<file path="src/rtl/hub_slot_arb.sv">
// hub_slot_arb: shares the single hub memory port among NCOGS cogs.
// Each qualifying bus cycle at most one eligible cog is granted. Its
// operands are driven onto the hub_mem port, and its ack pulses one clock
// later together with the returned read word.
module hub_slot_arb #(
  parameter int NCOGS      = 8,
  parameter int AW         = 14,
  parameter int FIXED_SLOT = 1
) (
  input  logic                       clk_cog,
  input  logic                       res,
  input  logic                       ena_bus,
  input  logic [NCOGS-1:0]           req,
  input  logic [NCOGS-1:0]           w,
  input  logic [4*NCOGS-1:0]         wb,
  input  logic [AW*NCOGS-1:0]        a,
  input  logic [32*NCOGS-1:0]        d,
  output logic [NCOGS-1:0]           ack,
  output logic [31:0]                q,
  output logic [$clog2(NCOGS)-1:0]   slot,
  output logic                       mem_ena,
  output logic                       mem_w,
  output logic [3:0]                 mem_wb,
  output logic [AW-1:0]              mem_a,
  output logic [31:0]                mem_d,
  input  logic [31:0]                mem_q
);

  localparam int SW = $clog2(NCOGS);
  localparam logic [SW-1:0] PTR_ONE = SW'(1);

  // Slot pointer and the grant issued on the previous edge (ack source).
  logic [SW-1:0]    ptr_q;
  logic [SW-1:0]    ptr_d;
  logic [NCOGS-1:0] ack_pend_q;

  logic [NCOGS-1:0] elig_s;
  logic [NCOGS-1:0] gnt_s;
  logic [SW-1:0]    gidx_s;
  logic [SW-1:0]    cand_s;
  logic             found_s;

  // A cog whose ack is showing this cycle sits out one arbitration round.
  assign elig_s = req & ~ack_pend_q;

  // Grant selection: strict rotating slot, or first eligible at/after ptr.
  always_comb begin
    gnt_s   = '0;
    gidx_s  = '0;
    cand_s  = '0;
    found_s = 1'b0;
    if (ena_bus && !res) begin
      if (FIXED_SLOT != 0) begin
        if (elig_s[ptr_q]) begin
          gnt_s[ptr_q] = 1'b1;
          gidx_s       = ptr_q;
          found_s      = 1'b1;
        end else begin
          gnt_s = '0;
        end
      end else begin
        for (int i = 0; i < NCOGS; i++) begin
          // NCOGS is a power of two, so the wrap is a plain truncation.
          cand_s = ptr_q + SW'(i);
          if (!found_s && elig_s[cand_s]) begin
            gnt_s[cand_s] = 1'b1;
            gidx_s        = cand_s;
            found_s       = 1'b1;
          end else begin
            found_s = found_s;
          end
        end
      end
    end else begin
      gnt_s = '0;
    end
  end

  // Pointer advance: every bus cycle in slot mode, past the winner otherwise.
  always_comb begin
    ptr_d = ptr_q;
    if (ena_bus) begin
      if (FIXED_SLOT != 0) begin
        ptr_d = ptr_q + PTR_ONE;
      end else if (found_s) begin
        ptr_d = gidx_s + PTR_ONE;
      end else begin
        ptr_d = ptr_q;
      end
    end else begin
      ptr_d = ptr_q;
    end
  end

  // State registers; the pending ack is simply last cycle's grant.
  always_ff @(posedge clk_cog) begin
    if (res) begin
      ptr_q      <= '0;
      ack_pend_q <= '0;
    end else begin
      ptr_q      <= ptr_d;
      ack_pend_q <= gnt_s;
    end
  end

  // Operand mux: grant is one-hot, so an AND-OR tree selects the winner.
  always_comb begin
    mem_w  = 1'b0;
    mem_wb = 4'h0;
    mem_a  = '0;
    mem_d  = 32'h0;
    for (int k = 0; k < NCOGS; k++) begin
      mem_w  = mem_w  | (w[k] & gnt_s[k]);
      mem_wb = mem_wb | (wb[4*k +: 4] & {4{gnt_s[k]}});
      mem_a  = mem_a  | (a[AW*k +: AW] & {AW{gnt_s[k]}});
      mem_d  = mem_d  | (d[32*k +: 32] & {32{gnt_s[k]}});
    end
  end

  assign mem_ena = |gnt_s;
  assign slot    = ptr_q;

  // Reset arriving on the ack cycle drops the ack; the access is lost.
  assign ack = ack_pend_q & {NCOGS{~res}};
  assign q   = (|ack) ? mem_q : 32'h0;

endmodule
</file>
<file path="config.mk">
export PLATFORM = asap7
export DESIGN_NAME = hub_slot_arb
export DESIGN_NICKNAME = d
export VERILOG_FILES = /design/src/rtl/hub_slot_arb.sv
export SDC_FILE = /design/constraint.sdc
export NUM_CORES = 1
export LEC_CHECK = 0
export ABC_AREA = 1
export BUFFER_PORTS_ARGS = -buffer_cell BUFx4_ASAP7_75t_R
export CORE_MARGIN = 2
export CORE_UTILIZATION = 43
export CORNER = BC
export DETAILED_ROUTE_END_ITERATION = 12
export PLACE_DENSITY_LB_ADDON = 0.2
export SYNTH_ARGS = -nofsm -noshare
export SYNTH_HDL_FRONTEND = slang
export SYNTH_SLANG_ARGS = --single-unit
</file>
<file path="constraint.sdc">
# times in ps, capacitances in fF
create_clock -name clk_cog -period 280 [get_ports clk_cog]
set_input_delay 0 -clock clk_cog [delete_from_list [all_inputs] [get_ports clk_cog]]
set_output_delay 0 -clock clk_cog [all_outputs]
set_load 2 [all_outputs]
</file>
<file path="asap7_excerpts/config.mk">
# Excerpt of asap7/config.mk
# The design's config.mk overrides what is set with ?=.
export DONT_USE_CELLS          = *x1p*_ASAP7* *xp*_ASAP7*
export DONT_USE_CELLS          += SDF* ICG*
export PLACE_DENSITY ?= 0.60
export MIN_ROUTING_LAYER       ?= M2
export MIN_CLK_ROUTING_LAYER   ?= M4
export MAX_ROUTING_LAYER       ?= M7
</file>
<file path="asap7_excerpts/tech.lef">
# Excerpt of asap7/lef/asap7_tech_1x_201209.lef
LAYER M2
  TYPE ROUTING ;
  DIRECTION HORIZONTAL ;
  WIDTH 0.018 ;
  PITCH 0.045 0.036 ;
END M2
LAYER M3
  TYPE ROUTING ;
  DIRECTION VERTICAL ;
  PITCH 0.036 ;
  WIDTH 0.018 ;
END M3
LAYER M4
  TYPE ROUTING ;
  DIRECTION HORIZONTAL ;
  PITCH 0.048 ;
  WIDTH 0.024 ;
END M4
LAYER M5
  TYPE ROUTING ;
  DIRECTION VERTICAL ;
  PITCH 0.048 ;
  WIDTH 0.024 ;
END M5
LAYER M6
  TYPE ROUTING ;
  DIRECTION HORIZONTAL ;
  PITCH 0.064 ;
  WIDTH 0.032 ;
END M6
LAYER M7
  TYPE ROUTING ;
  DIRECTION VERTICAL ;
  PITCH 0.064 ;
  WIDTH 0.032 ;
  TYPE ROUTING ;
  DIRECTION VERTICAL ;
END M7
# Excerpt of asap7/lef/asap7sc7p5t_28_R_1x_220121a.lef
SITE asap7sc7p5t
  CLASS CORE ;
  SIZE 0.054 BY 0.270 ;
END asap7sc7p5t
</file>
<file path="asap7_excerpts/setRC.tcl">
# Excerpt of asap7/setRC.tcl
# kohm/um and fF/um, for estimates until the routed wires are extracted.
set_layer_rc -layer M2 -resistance 4.62311E-02 -capacitance 1.84542E-01
set_layer_rc -layer M3 -resistance 3.63251E-02 -capacitance 1.53955E-01
set_layer_rc -layer M4 -resistance 2.03083E-02 -capacitance 1.89434E-01
set_layer_rc -layer M5 -resistance 1.93005E-02 -capacitance 1.71593E-01
set_layer_rc -layer M6 -resistance 1.18619E-02 -capacitance 1.76146E-01
set_layer_rc -layer M7 -resistance 1.25311E-02 -capacitance 1.47030E-01
set_wire_rc -signal -resistance 3.23151E-02 -capacitance 1.73323E-01
set_wire_rc -clock -resistance 5.13971E-02 -capacitance 1.44549E-01
</file>
<file path="asap7_excerpts/cells.lib">
/* Excerpt of the cell library that the flow read, with its values unchanged. It holds, for a
   selection of cell families, the type with the most total area after synthesis (run 1). Some cells
   of the worst setup path after layout (run 1) are included. Delay tables are given for some arcs
   of that path, cut to the rows and columns near its slews and loads. Further tables are examples,
   with their first few index points only. All files have the units and conditions of the first.
   Other cells, attributes and tables are omitted. */
/* asap7/lib/NLDM/asap7sc7p5t_AO_RVT_FF_nldm_211120.lib.gz */
library (asap7sc7p5t_AO_RVT_FF_nldm_211120) {
  delay_model : table_lookup;
  capacitive_load_unit (1,ff);
  leakage_power_unit : "1pW";
  time_unit : "1ps";
  voltage_unit : "1V";
  nom_temperature : 0;
  nom_voltage : 0.77;
  operating_conditions (PVT_0P77V_0C) {
    process : 1;
    temperature : 0;
    voltage : 0.77;
  }
  lu_table_template (delay_template_7x7_x1) {
    variable_1 : input_net_transition;
    variable_2 : total_output_net_capacitance;
  }
  cell (AOI21x1_ASAP7_75t_R) {
    area : 0.11664;
    pin (Y) {
      direction : output;
      function : "(!A1 * !B) + (!A2 * !B)";
      timing () {
        related_pin : "A1";
        timing_sense : negative_unate;
        timing_type : combinational;
        cell_rise (delay_template_7x7_x1) {
          index_1 ("10, 20");
          index_2 ("0.36, 0.72, 1.44");
          values ( \
            "6.90835, 8.06032, 10.0689", \
            "8.19471, 9.52115, 11.8893" \
          );
        }
      }
    }
    pin (A1) {
      direction : input;
      capacitance : 1.23979;
    }
    pin (A2) {
      direction : input;
      capacitance : 1.08977;
    }
    pin (B) {
      direction : input;
      capacitance : 1.24162;
    }
  }
}
/* asap7/lib/NLDM/asap7sc7p5t_INVBUF_RVT_FF_nldm_220122.lib.gz */
library (asap7sc7p5t_INVBUF_RVT_FF_nldm_211120) {
  lu_table_template (delay_template_7x7_x1) {
    variable_1 : input_net_transition;
    variable_2 : total_output_net_capacitance;
  }
  cell (BUFx6f_ASAP7_75t_R) {
    area : 0.1458;
    pin (Y) {
      direction : output;
      function : "A";
      timing () {
        related_pin : "A";
        timing_sense : positive_unate;
        timing_type : combinational;
        cell_fall (delay_template_7x7_x1) {
          index_1 ("20, 40, 80");
          index_2 ("2.88, 5.76, 11.52");
          values ( \
            "16.4406, 18.0847, 20.795", \
            "20.8547, 22.59, 25.426", \
            "27.0463, 28.9333, 31.9833" \
          );
        }
      }
    }
    pin (A) {
      direction : input;
      capacitance : 1.33316;
    }
  }
  cell (INVx1_ASAP7_75t_R) {
    area : 0.04374;
    leakage_power () {
      value : 32.6162;
    }
    pin (Y) {
      direction : output;
      function : "!A";
    }
    pin (A) {
      direction : input;
      capacitance : 0.683716;
    }
  }
}
/* asap7/lib/NLDM/asap7sc7p5t_OA_RVT_FF_nldm_211120.lib.gz */
library (asap7sc7p5t_OA_RVT_FF_nldm_211120) {
  cell (OAI21x1_ASAP7_75t_R) {
    area : 0.11664;
    leakage_power () {
      value : 91.5746;
    }
    pin (Y) {
      direction : output;
      function : "(!A1 * !A2) + (!B)";
    }
    pin (A1) {
      direction : input;
      capacitance : 1.23921;
    }
    pin (A2) {
      direction : input;
      capacitance : 1.07892;
    }
    pin (B) {
      direction : input;
      capacitance : 1.37889;
    }
  }
}
/* asap7/lib/NLDM/asap7sc7p5t_SIMPLE_RVT_FF_nldm_211120.lib.gz */
library (asap7sc7p5t_SIMPLE_RVT_FF_nldm_250407) {
  lu_table_template (delay_template_7x7) {
    variable_1 : input_net_transition;
    variable_2 : total_output_net_capacitance;
  }
  power_lut_template (power_template_7x7) {
    variable_1 : input_transition_time;
    variable_2 : total_output_net_capacitance;
  }
  cell (NAND2x1_ASAP7_75t_R) {
    area : 0.08748;
    cell_leakage_power : 73.0228;
    leakage_power () {
      value : 73.0228;
    }
    pin (Y) {
      direction : output;
      function : "(!A) + (!B)";
      timing () {
        related_pin : "B";
        timing_sense : negative_unate;
        timing_type : combinational;
        cell_rise (delay_template_7x7) {
          index_1 ("10, 20");
          index_2 ("1.44, 2.88, 5.76");
          values ( \
            "9.91639, 13.8902, 21.6295", \
            "12.84, 17.2648, 25.0184" \
          );
        }
      }
      internal_power () {
        related_pin : "B";
        rise_power (power_template_7x7) {
          index_1 ("5, 10, 20");
          index_2 ("0.72, 1.44");
          values ( \
            "0.258992, 0.283162", \
            "0.236216, 0.257186", \
            "0.228164, 0.240709" \
          );
        }
      }
    }
    pin (A) {
      direction : input;
      capacitance : 1.07898;
    }
    pin (B) {
      direction : input;
      capacitance : 1.08055;
    }
  }
  cell (NOR2x1_ASAP7_75t_R) {
    area : 0.08748;
    cell_leakage_power : 45.8729;
    leakage_power () {
      value : 45.8729;
    }
    pin (Y) {
      direction : output;
      function : "(!A * !B)";
    }
    pin (A) {
      direction : input;
      capacitance : 1.08944;
    }
    pin (B) {
      direction : input;
      capacitance : 1.10419;
    }
  }
}
/* asap7/lib/NLDM/asap7sc7p5t_SEQ_RVT_FF_nldm_220123.lib */
library (asap7sc7p5t_SEQ_RVT_FF_nldm_220123) {
  lu_table_template (delay_template_7x7) {
    variable_1 : input_net_transition;
    variable_2 : total_output_net_capacitance;
  }
  cell (DFFHQNx1_ASAP7_75t_R) {
    area : 0.2916;
    leakage_power () {
      value : 150.698;
    }
    pin (QN) {
      direction : output;
      function : "IQN";
    }
    pin (CLK) {
      direction : input;
      capacitance : 0.52201;
    }
    pin (D) {
      direction : input;
      capacitance : 0.62135;
    }
    ff (IQN,IQNN) {
      clocked_on : "CLK";
      next_state : "!D";
    }
  }
  cell (DFFHQNx2_ASAP7_75t_R) {
    area : 0.30618;
    pin (QN) {
      direction : output;
      function : "IQN";
      timing () {
        related_pin : "CLK";
        timing_sense : non_unate;
        timing_type : rising_edge;
        cell_fall (delay_template_7x7) {
          index_1 ("10, 20");
          index_2 ("2.88, 5.76, 11.52");
          values ( \
            "45.5373, 52.0612, 61.8517", \
            "48.2708, 54.794, 64.5851" \
          );
        }
      }
    }
    pin (CLK) {
      direction : input;
      capacitance : 0.521959;
    }
    pin (D) {
      direction : input;
      capacitance : 0.621553;
    }
    ff (IQN,IQNN) {
      clocked_on : "CLK";
      next_state : "!D";
    }
  }
}
</file>
=== After elaboration in Yosys (flattened, before gate mapping) ===
Index checks and enable logic that the tools add are counted.
W data, S select, Z words.

* Register bits after elaboration: 11
* Output and inout bits: 95
* Bits of input ports: 451

* Reductions and logical operators: 5
* Magnitude comparators: 2
* Bitwise operators: 64
* Add/subtract/negate cells: 1
* Mux-type cells: 7

{| class="wikitable"
|+ Operators by type and width
! operator !! number
|-
| $and A32 B32 Y32 || 8
|-
| $or A32 B32 Y32 || 7
|-
| $and A14 B14 Y14 || 8
|-
| $or A14 B14 Y14 || 7
|-
| $and A4 B4 Y4 || 8
|-
| $mux W32 || 1
|-
| $or A4 B4 Y4 || 7
|-
| $and A8 B8 Y8 || 2
|-
| $mux W8 || 2
|-
| $reduce_or A8 Y1 || 2
|-
| $and A1 B1 Y1 || 8
|-
| $not A8 Y8 || 1
|-
| $or A1 B1 Y1 || 7
|-
| $lt A3 B4 Y1 const B || 1
|-
| $add A3 B1 Y3 const B || 1
|-
| $bmux W1 S3 || 1
|-
| $demux W1 S3 || 1
|-
| $ge A3 B1 Y1 const B || 1
|-
| $logic_and A1 B1 Y1 || 2
|-
| $mux W1 || 2
|-
| $logic_not A1 Y1 || 1
|-
| $not A1 Y1 || 1
|}

=== Logic depth before layout (Yosys ltp) ===
Gate-level depths: netlist (run 1).

* Depth after elaboration: 14
* Depth in mapped cells: 12
* Mapped depth without buffers: 10

=== Worst setup path after synthesis (run 1) ===
OpenSTA, ideal clock, no wires.

* Kind: register -> output
* Start: register ptr_q[0] (netlist: slot[0])
* End: output mem_a[0]
* Arrival: 217.2 ps
* Cell stages (with the launch flop): 12
* Setup slack: 62.8 ps
* Path buffers: 2
* Required time: 280.0 ps
* Cell sequence: DFFHQNx1 > BUFx12f > INVx6 > NAND2x1 > NOR2x1 > OAI21x1 > NAND2x1 > OAI21x1 > BUFx6f > NOR2x1 > NOR3x1 > NAND2x1

* Longest elaborated chain between the ends: 14

{| class="wikitable"
|+ RTL lines
! item !! line !! text
|-
| start, declared || 33 || <nowiki>logic [SW-1:0] ptr_q;</nowiki>
|-
| start signal, assigned || 101 || <nowiki>ptr_q <= ptr_d;</nowiki>
|-
| $lt A3 B4 Y1 (implied by the code) / $ge A3 B1 Y1 (equally long branches) || 55 || <nowiki>gnt_s[ptr_q] = 1'b1;</nowiki>
|-
| $logic_and A1 B1 Y1 (implied by the code) || 55 ||
|-
| $mux W1 (implied by the code) || 55 ||
|-
| $demux W1 S3 || 55 ||
|-
| $mux W8 (*) || 54 || <nowiki>if (elig_s[ptr_q]) begin</nowiki>
|-
| $mux W8 (*) || 52 || <nowiki>if (ena_bus && !res) begin</nowiki>
|-
| $and A14 B14 Y14 || 115 || <nowiki>mem_a = mem_a | (a[AW*k +: AW] & {AW{gnt_s[k]}});</nowiki>
|-
| $or A14 B14 Y14 (6 in a row) || 115 ||
|-
| $or A14 B14 Y14 (*) || 115 ||
|-
| end, declared || 24 || <nowiki>output logic [AW-1:0] mem_a,</nowiki>
|}

Mark *: on every way between the ends. The rest lies on a longest branch, timed or not. The select of a mux whose other input is x is not followed.

=== Worst setup path in the final report (run 1) ===
* Start: register ptr_q[0] (netlist: slot[0])
* End: output mem_d[11]

* Longest elaborated chain between the ends: 14

{| class="wikitable"
|+ RTL lines
! item !! line !! text
|-
| $lt A3 B4 Y1 (implied by the code) / $ge A3 B1 Y1 (equally long branches) || 55 ||
|-
| $logic_and A1 B1 Y1 (implied by the code) || 55 ||
|-
| $mux W1 (implied by the code) || 55 ||
|-
| $demux W1 S3 || 55 ||
|-
| $mux W8 (*) || 54 ||
|-
| $mux W8 (*) || 52 ||
|-
| $and A32 B32 Y32 || 116 || <nowiki>mem_d = mem_d | (d[32*k +: 32] & {32{gnt_s[k]}});</nowiki>
|-
| $or A32 B32 Y32 (6 in a row) || 116 ||
|-
| $or A32 B32 Y32 (*) || 116 ||
|-
| end, declared || 25 || <nowiki>output logic [31:0] mem_d,</nowiki>
|}

Marked as above.

=== Cells and area after synthesis (run 1), for the excerpt's cell types ===
{| class="wikitable"
|+ Cells by type
! cell !! number !! area (µm²)
|-
| NAND2x1 || 431 || 37.704
|-
| NOR2x1 || 172 || 15.047
|-
| INVx1 || 164 || 7.173
|-
| OAI21x1 || 57 || 6.648
|-
| DFFHQNx1 || 11 || 3.208
|-
| BUFx6f || 10 || 1.458
|-
| AOI21x1 || 10 || 1.166
|-
| other types (15) || 141 || 16.782
|-
| all cells || 996 || 89.186
|}

=== Slew, load and delay along the final worst setup path (run 1) ===
With extracted wires. A load is pins plus wire; the timer also models wire resistance, so a delay can differ from the table's value at that load.

* Kind: register -> output
* Launch clock arrival: 36.7 ps

{| class="wikitable"
|+ Arcs
! cell !! pins !! edges !! wire delay to the input (ps) !! input slew (ps) !! load (fF) !! arc delay (ps)
|-
| DFFHQNx2 || CLK->QN || rise->fall || 0.0 || 12.3 || 7.56 || 55.5
|-
| BUFx6f || A->Y || fall->fall || 0.4 || 34.3 || 2.55 || 19.3
|-
| NOR2x2 || A->Y || fall->rise || 0.5 || 6.8 || 3.58 || 10.0
|-
| NAND2x1 || A->Y || rise->fall || 0.4 || 22.1 || 1.31 || 9.4
|-
| AOI21x1 || A1->Y || fall->rise || 0.1 || 10.7 || 1.10 || 9.2
|-
| NOR2x1 || A->Y || rise->fall || 0.1 || 17.3 || 3.33 || 16.9
|-
| BUFx6f || A->Y || fall->fall || 0.6 || 22.8 || 3.32 || 17.2
|-
| AOI21x1 || A2->Y || fall->rise || 0.3 || 6.9 || 1.53 || 10.1
|-
| BUFx6f || A->Y || rise->rise || 0.2 || 15.0 || 15.19 || 19.3
|-
| BUFx6f || A->Y || rise->rise || 2.9 || 21.8 || 11.89 || 18.7
|-
| NAND2x1 || B->Y || rise->fall || 4.0 || 20.7 || 1.15 || 9.0
|-
| NAND2x1 || A->Y || fall->rise || 0.1 || 11.5 || 1.36 || 11.6
|-
| NOR2x1 || B->Y || rise->fall || 0.2 || 13.9 || 1.45 || 9.9
|-
| NAND2x1 || B->Y || fall->rise || 0.2 || 13.0 || 1.46 || 10.8
|-
| BUFx4 || A->Y || rise->rise || 0.2 || 15.3 || 2.58 || 20.8
|}

* Arrival: 294.6 ps
* Required time: 280.0 ps
* Setup slack: -14.6 ps

==> results of run 1 <==
[per-stage QoR]
| step | std cells | setup TNS (ps) |
|---|---|---|
| detailed placement | 1622 | 0 |
| finish | 1675 | -385 |
| global placement | 1622 | 0 |
| global route | 1675 | -777 |
| floorplan | 996 | 0 |
| CTS | 1634 | -15.2 |
[final timing paths]
kind	cells past startpoint	start	to
max reg2reg	10	slot[0]	ack_pend_q[7]
min	4	ena_bus	slot[0]
max	14	slot[0]	mem_d[11]
min reg2reg	3	slot[2]	slot[2]
[cell usage in the layout (no fill, tap or decap), drive strengths merged]
cell type	count
BUF	621
AND2	36
DFFHQN	11
OR4	1
NOR3	51
INV	166
OR5	1
AOI211	1
OAI21	57
NAND2	432
NOR2	175
AOI21	10
NAND3	4
AND3	5
[logic make-up after synthesis]
kind of cell           count (synthesis)  share of synthesized area
and+or+nand+nor                      705                      0.740
buffers and inverters                212                      0.135
AOI/OAI and AO/OA                     68                     0.0896
DFF                                   11                     0.0360
[power by group through the flow]
stage                     logic [mW]  clock network [mW]  registers [mW]
after floorplan                0.133                   0          0.0644
after global placement         0.417                   0          0.0663
after detailed placement       0.419                   0          0.0663
after CTS                      0.424              0.0723          0.0645
after global routing           0.465              0.0740          0.0648
final                          0.451              0.0721          0.0648
[worst max-delay path: cells and delay by family (launching register included)]
| family | cells | cell delay [ps] |
|---|---|---|
| buf+inv | 5 | 95 |
| compound gates | 2 | 19 |
| flops | 1 | 56 |
| simple gates | 7 | 78 |
[registers in the layout, indices dropped and copies added (netlist names)]
register and flops:
ack_pend_q 8, slot 3
[metal layers]
layer,global-route usage,routed length [um],vias to the layer above
M6,0,0,2
M5,0.148,760,2
M4,0.120,782,377
M2,0.228,1170,4883
M3,0.227,1690,908
M1,-,-,4059
M7,0.00165,5,-
[layout make-up]
cell class | count | area share
sequential | 11 | 0.0206
clock buffer | 4 | 0.00343
multi-input combinational | 773 | 0.487
inverter | 166 | 0.0470
tap | 104 | 0.0193
timing repair buffer | 617 | 0.423
[cell usage after synthesis (all sizes together)]
library cell | number | share of area
NAND2 | 432 | 0.42
NOR2 | 175 | 0.17
INV | 166 | 0.083
OAI21 | 57 | 0.075
NOR3 | 51 | 0.092
BUF | 46 | 0.052
AND2 | 36 | 0.035
DFFHQN | 11 | 0.036
AOI21 | 10 | 0.013
AND3 | 5 | 0.0049
NAND3 | 4 | 0.0072
AOI211 | 1 | 0.0020
OR4 | 1 | 0.0011
OR5 | 1 | 0.0013
[what timing repair did]
item / 4_1_cts / 5_1_grt
pin swaps: 4 / 17
gates cloned: 1 / 12
resized for setup: 21 / 127
hold buffers: 4 / 0
setup buffers: 3 / 29
endpoints found under the setup margin: 51 / 51
hold endpoints to repair: 3 / 0
==> metrics.txt, run 1 <==
status=finished, violations left; failing checks=setup timing; Post-DRT Antenna Nets=0; Yosys reg bits=11; fin nets=2023; Final Hold Vio Count=0; CTS max path bufs=2; Residual DRC=0; cts bufs inserted=3; area of the multi-input gates=76.6 um2; total power=0.587 mW; routability cong.=0.618; Slew HR=0.827; synthesized area=89.2 um2; total of max-cap violations=0; Leak=122 nW; via count=10200; largest net degree at the start of global routing=38; CP Cell Sequence=BUFx6f > NOR2x2 > NAND2x1 > AOI21x1 > NOR2x1 > BUFx6f > AOI21x1 > BUFx6f > BUFx6f > NAND2x1 > NAND2x1 > NOR2x1 > NAND2x1 > BUFx4; Ant. Diodes=0; post-synthesis sequential area ratio=0.0360; WHS=4.93 ps; R2R Setup Slk=68 ps; post-synthesis cell type count=22; Slowest Stage Delay on Critical Path=56 ps; Gate Count Post-Synth=996; crit end category=primary output; RSZ-0062 raised after global routing=true; sw power=0.192 mW; register area=3.24 um2; Fillers=1106; 1st-pass router iterations=2; initial drt markers=60; Pwr Density=3730 mW/mm2; slowest cell on the critical path=DFFHQNx2; area grow syn2layout=76.4%; Rows=52; CTS Root Cell=BUFx4; Fmax=3.39 GHz; TritonCTS clock tree=done; initial core utilization=0.444; final design utilization=0.783; Critical Path RT=280 ps; DIE AREA=339 um2; Post-Syn Nets=1447; worst-margin pin slew=55.5 ps; internal power=0.395 mW; drt wl/cell=2.63 um; GRT Overall Usage=0.143; worst skew pair latency=37 ps; Final Setup Violations=51; post-DP HPWL=3760 um; Critical Path AT=295 ps; DP Worst Slack=17.3 ps; worst min-delay path category=input port to flop; clock power share=0.123; CTS H-tree depth=1; GRT overflow=0; vias per cell=6.11; CTS Sinks=11; placed cell area=146 um2; power share of the combinational group=0.767; Worst Setup Path Type=flop to primary output; drt total wl=4410 um; share of layout cells above drive strength 1=0.453; Tcrit/Tclk final=1.05; die width=18.4 um; CP max FO=9; first-pass GRT wire length=5870 um; Post-Route Skew=1.06 ps; fin crit period=295 ps; Die Y=18.4 um; number of global-route vias before repair=9691; Sw Share=0.328; clk slew on worst S/H paths=12 ps; IO Count=546; Max VDD drop=1940 uV; cell area after layout=157 um2; Syn Area/Cell=0.0895 um2; Synthesis Warnings=1; final worst setup slack=-14.6 ps; Flop pwr share=0.110; count of input and output buffers=545; Core Area=201 um2; crit path launch type=flop; pins over their slew limit=0
Note: power is estimated with default switching activity, not from simulation.
==> run 2: changes to the inputs <==
--- a/config.mk
+++ b/config.mk
@@ -15,3 +15,4 @@
 export SYNTH_ARGS = -nofsm -noshare
 export SYNTH_HDL_FRONTEND = slang
 export SYNTH_SLANG_ARGS = --single-unit
+export TNS_END_PERCENT = 5
==> metrics.txt, run 2 (synthesis results as in run 1) <==
Ant. Diodes=0 (unchanged); final non-filler cell total=1679 (+0.24%); Leak=122 nW (-0.12%); RSZ-0062 raised after global routing=true; most common cell after layout, fill and taps aside=BUFx4; Reg2Reg Depth=10 (unchanged); number of global-route vias before repair=9690 (-0.010%); R2R Setup Slk=78 ps (+10 ps); fin nets=2027 (+0.20%); pins over their slew limit=0 (unchanged); DIE AREA=339 um2 (unchanged); share of layout cells above drive strength 1=0.462 (+0.00901); Final Setup Violations=49 (-3.9%); CTS max path bufs=2 (unchanged); Core Area=201 um2 (unchanged); status=finished, violations left; initial core utilization=0.444 (unchanged); DR WL M4=813 um (+4.0%); total of max-cap violations=0 (unchanged); worst min-delay path startpoint=ena_bus; worst reg2reg endpoint=ack_pend_q[7]; Post-DRT Antenna Nets=0 (unchanged); Biggest register=ack_pend_q; Slew HR=0.811 (-0.0159); area grow syn2layout=76.9%; Reg-to-Reg Start=slot[0]; Final Hold Vio Count=0 (unchanged); M2 WL=1190 um (+1.7%); largest net degree at the start of global routing=38 (unchanged); Critical Path AT=288 ps (-7 ps); Pwr Density=3700 mW/mm2 (-0.88%); CTS Root Cell=BUFx4; vias per cell=6.11 (about the same); worst-margin pin slew=60.6 ps (+5.10 ps); fin crit period=288 ps (-7.12 ps); CTS Sinks=11 (unchanged); Max VDD drop=1800 uV (-7.1%); max reg flops=8 (unchanged); 1st-pass router iterations=4 (+2); clk slew on worst S/H paths=13 ps (about the same); drt wl/cell=2.65 um (+0.67%); Critical Path RT=280 ps (about the same); hold endpoint=slot[0]; Fmax=3.48 GHz (+2.5%); failing checks=setup timing; worst min-delay path category=input port to flop; TritonCTS clock tree=done; drt total wl=4450 um (+0.91%); hold depth=4 (unchanged); DP Worst Slack=17.3 ps (unchanged); Placed Instances=1622 (unchanged); first-pass GRT wire length=5870 um (unchanged); final worst setup slack=-7.53 ps (+7.12 ps); initial drt markers=79 (+32%); CTS H-tree depth=1 (unchanged); cts bufs inserted=3 (unchanged); die width=18.4 um (unchanged); CP max FO=8 (-1); M3 Routed Length=1670 um (-1.5%); Rows=52 (unchanged); commonest non-fill, non-tap cells in the layout=544 x BUFx4, 390 x NAND2x1, 164 x INVx1; post-DP HPWL=3760 um (unchanged); GRT overflow=0 (unchanged); total power=0.584 mW (-0.58%); routability cong.=0.618 (unchanged); via count=10300 (+0.27%); Post-Route Skew=1.15 ps (+0.0916 ps); count of input and output buffers=545 (unchanged); Tcrit/Tclk final=1.03 (-0.0254); crit end category=primary output; crit path launch type=flop; worst skew pair latency=37 ps (about the same); IO Count=546 (unchanged); Worst Setup Path Type=flop to primary output; Die Y=18.4 um (unchanged); GRT Overall Usage=0.143 (unchanged); worst setup path startpoint=slot[0]; Residual DRC=0 (unchanged)
run 2: cell count changes in the layout (fill, tap and decap cells not counted), sizes merged:
cell	change
BUF	+4
run 2: layer usage:
layer,share of wire,track usage,up-vias
M6,0,0,2
M5,0.17,0.148,2
M1,-,-,4066
M3,0.37,0.227,959
M4,0.18,0.120,377
M7,0.0011,0.00165,-
M2,0.27,0.228,4853
run 2: area by class of cell:
type	count	area [um2]
flip-flops and latches	11	3.24
repair buffers	621	66.2
multi-input cells	773	77.4
inverters	166	7.38
fillers	1112	43.1
well taps	104	3.03
clock buffers	4	0.539
run 2: report_power, final:
part / internal [mW] / switching [mW]
Clock: 0.0494 / 0.0230
Combinational: 0.280 / 0.167
Sequential: 0.0615 / 0.00311
run 2: worst max path at each step:
stage	slack [ps]	endpoint
after global placement	21	mem_a[3]
after detailed placement	17	mem_a[3]
after global routing	-14	mem_d[17]
after CTS	-4	mem_d[11]
after floorplan	63	mem_a[0]
final	-8	mem_a[9]
run 2: worst max-delay path, cell delays in order (launching register included):
cell	delay [ps]
DFFHQNx2	55
BUFx6f	22
BUFx3	14
NOR2x1	8
OAI21x1	14
NAND2x1	18
OAI21x1	12
BUFx6f	18
BUFx10	18
NOR2x1	16
NOR3x1	12
NAND2x1	11
BUFx4	19
run 2: repair_timing:
action,4_1_cts,5_1_grt
hold buffers,4,0
gates resized for setup,16,118
cloned,1,14
setup buffers,3,31
setup endpoints to repair,51,51
pin swaps,3,21
endpoints found under the hold margin,3,0
run 2: per-stage QoR:
step | instance area [um2] | hold WS [ps] | TNS, ps | util
6_report | 158 | 4.83 | -182 | 0.785
5_1_grt | 158 | 5.59 | -541 | 0.785
4_1_cts | 148 | 2.71 | -60.5 | 0.735
3_5_place_dp | 146 | 24.1 | 0 | 0.727
3_3_place_gp | 146 | 23.6 | 0 | 0.727
2_1_floorplan | 89.2 | 7.97 | 0 | -
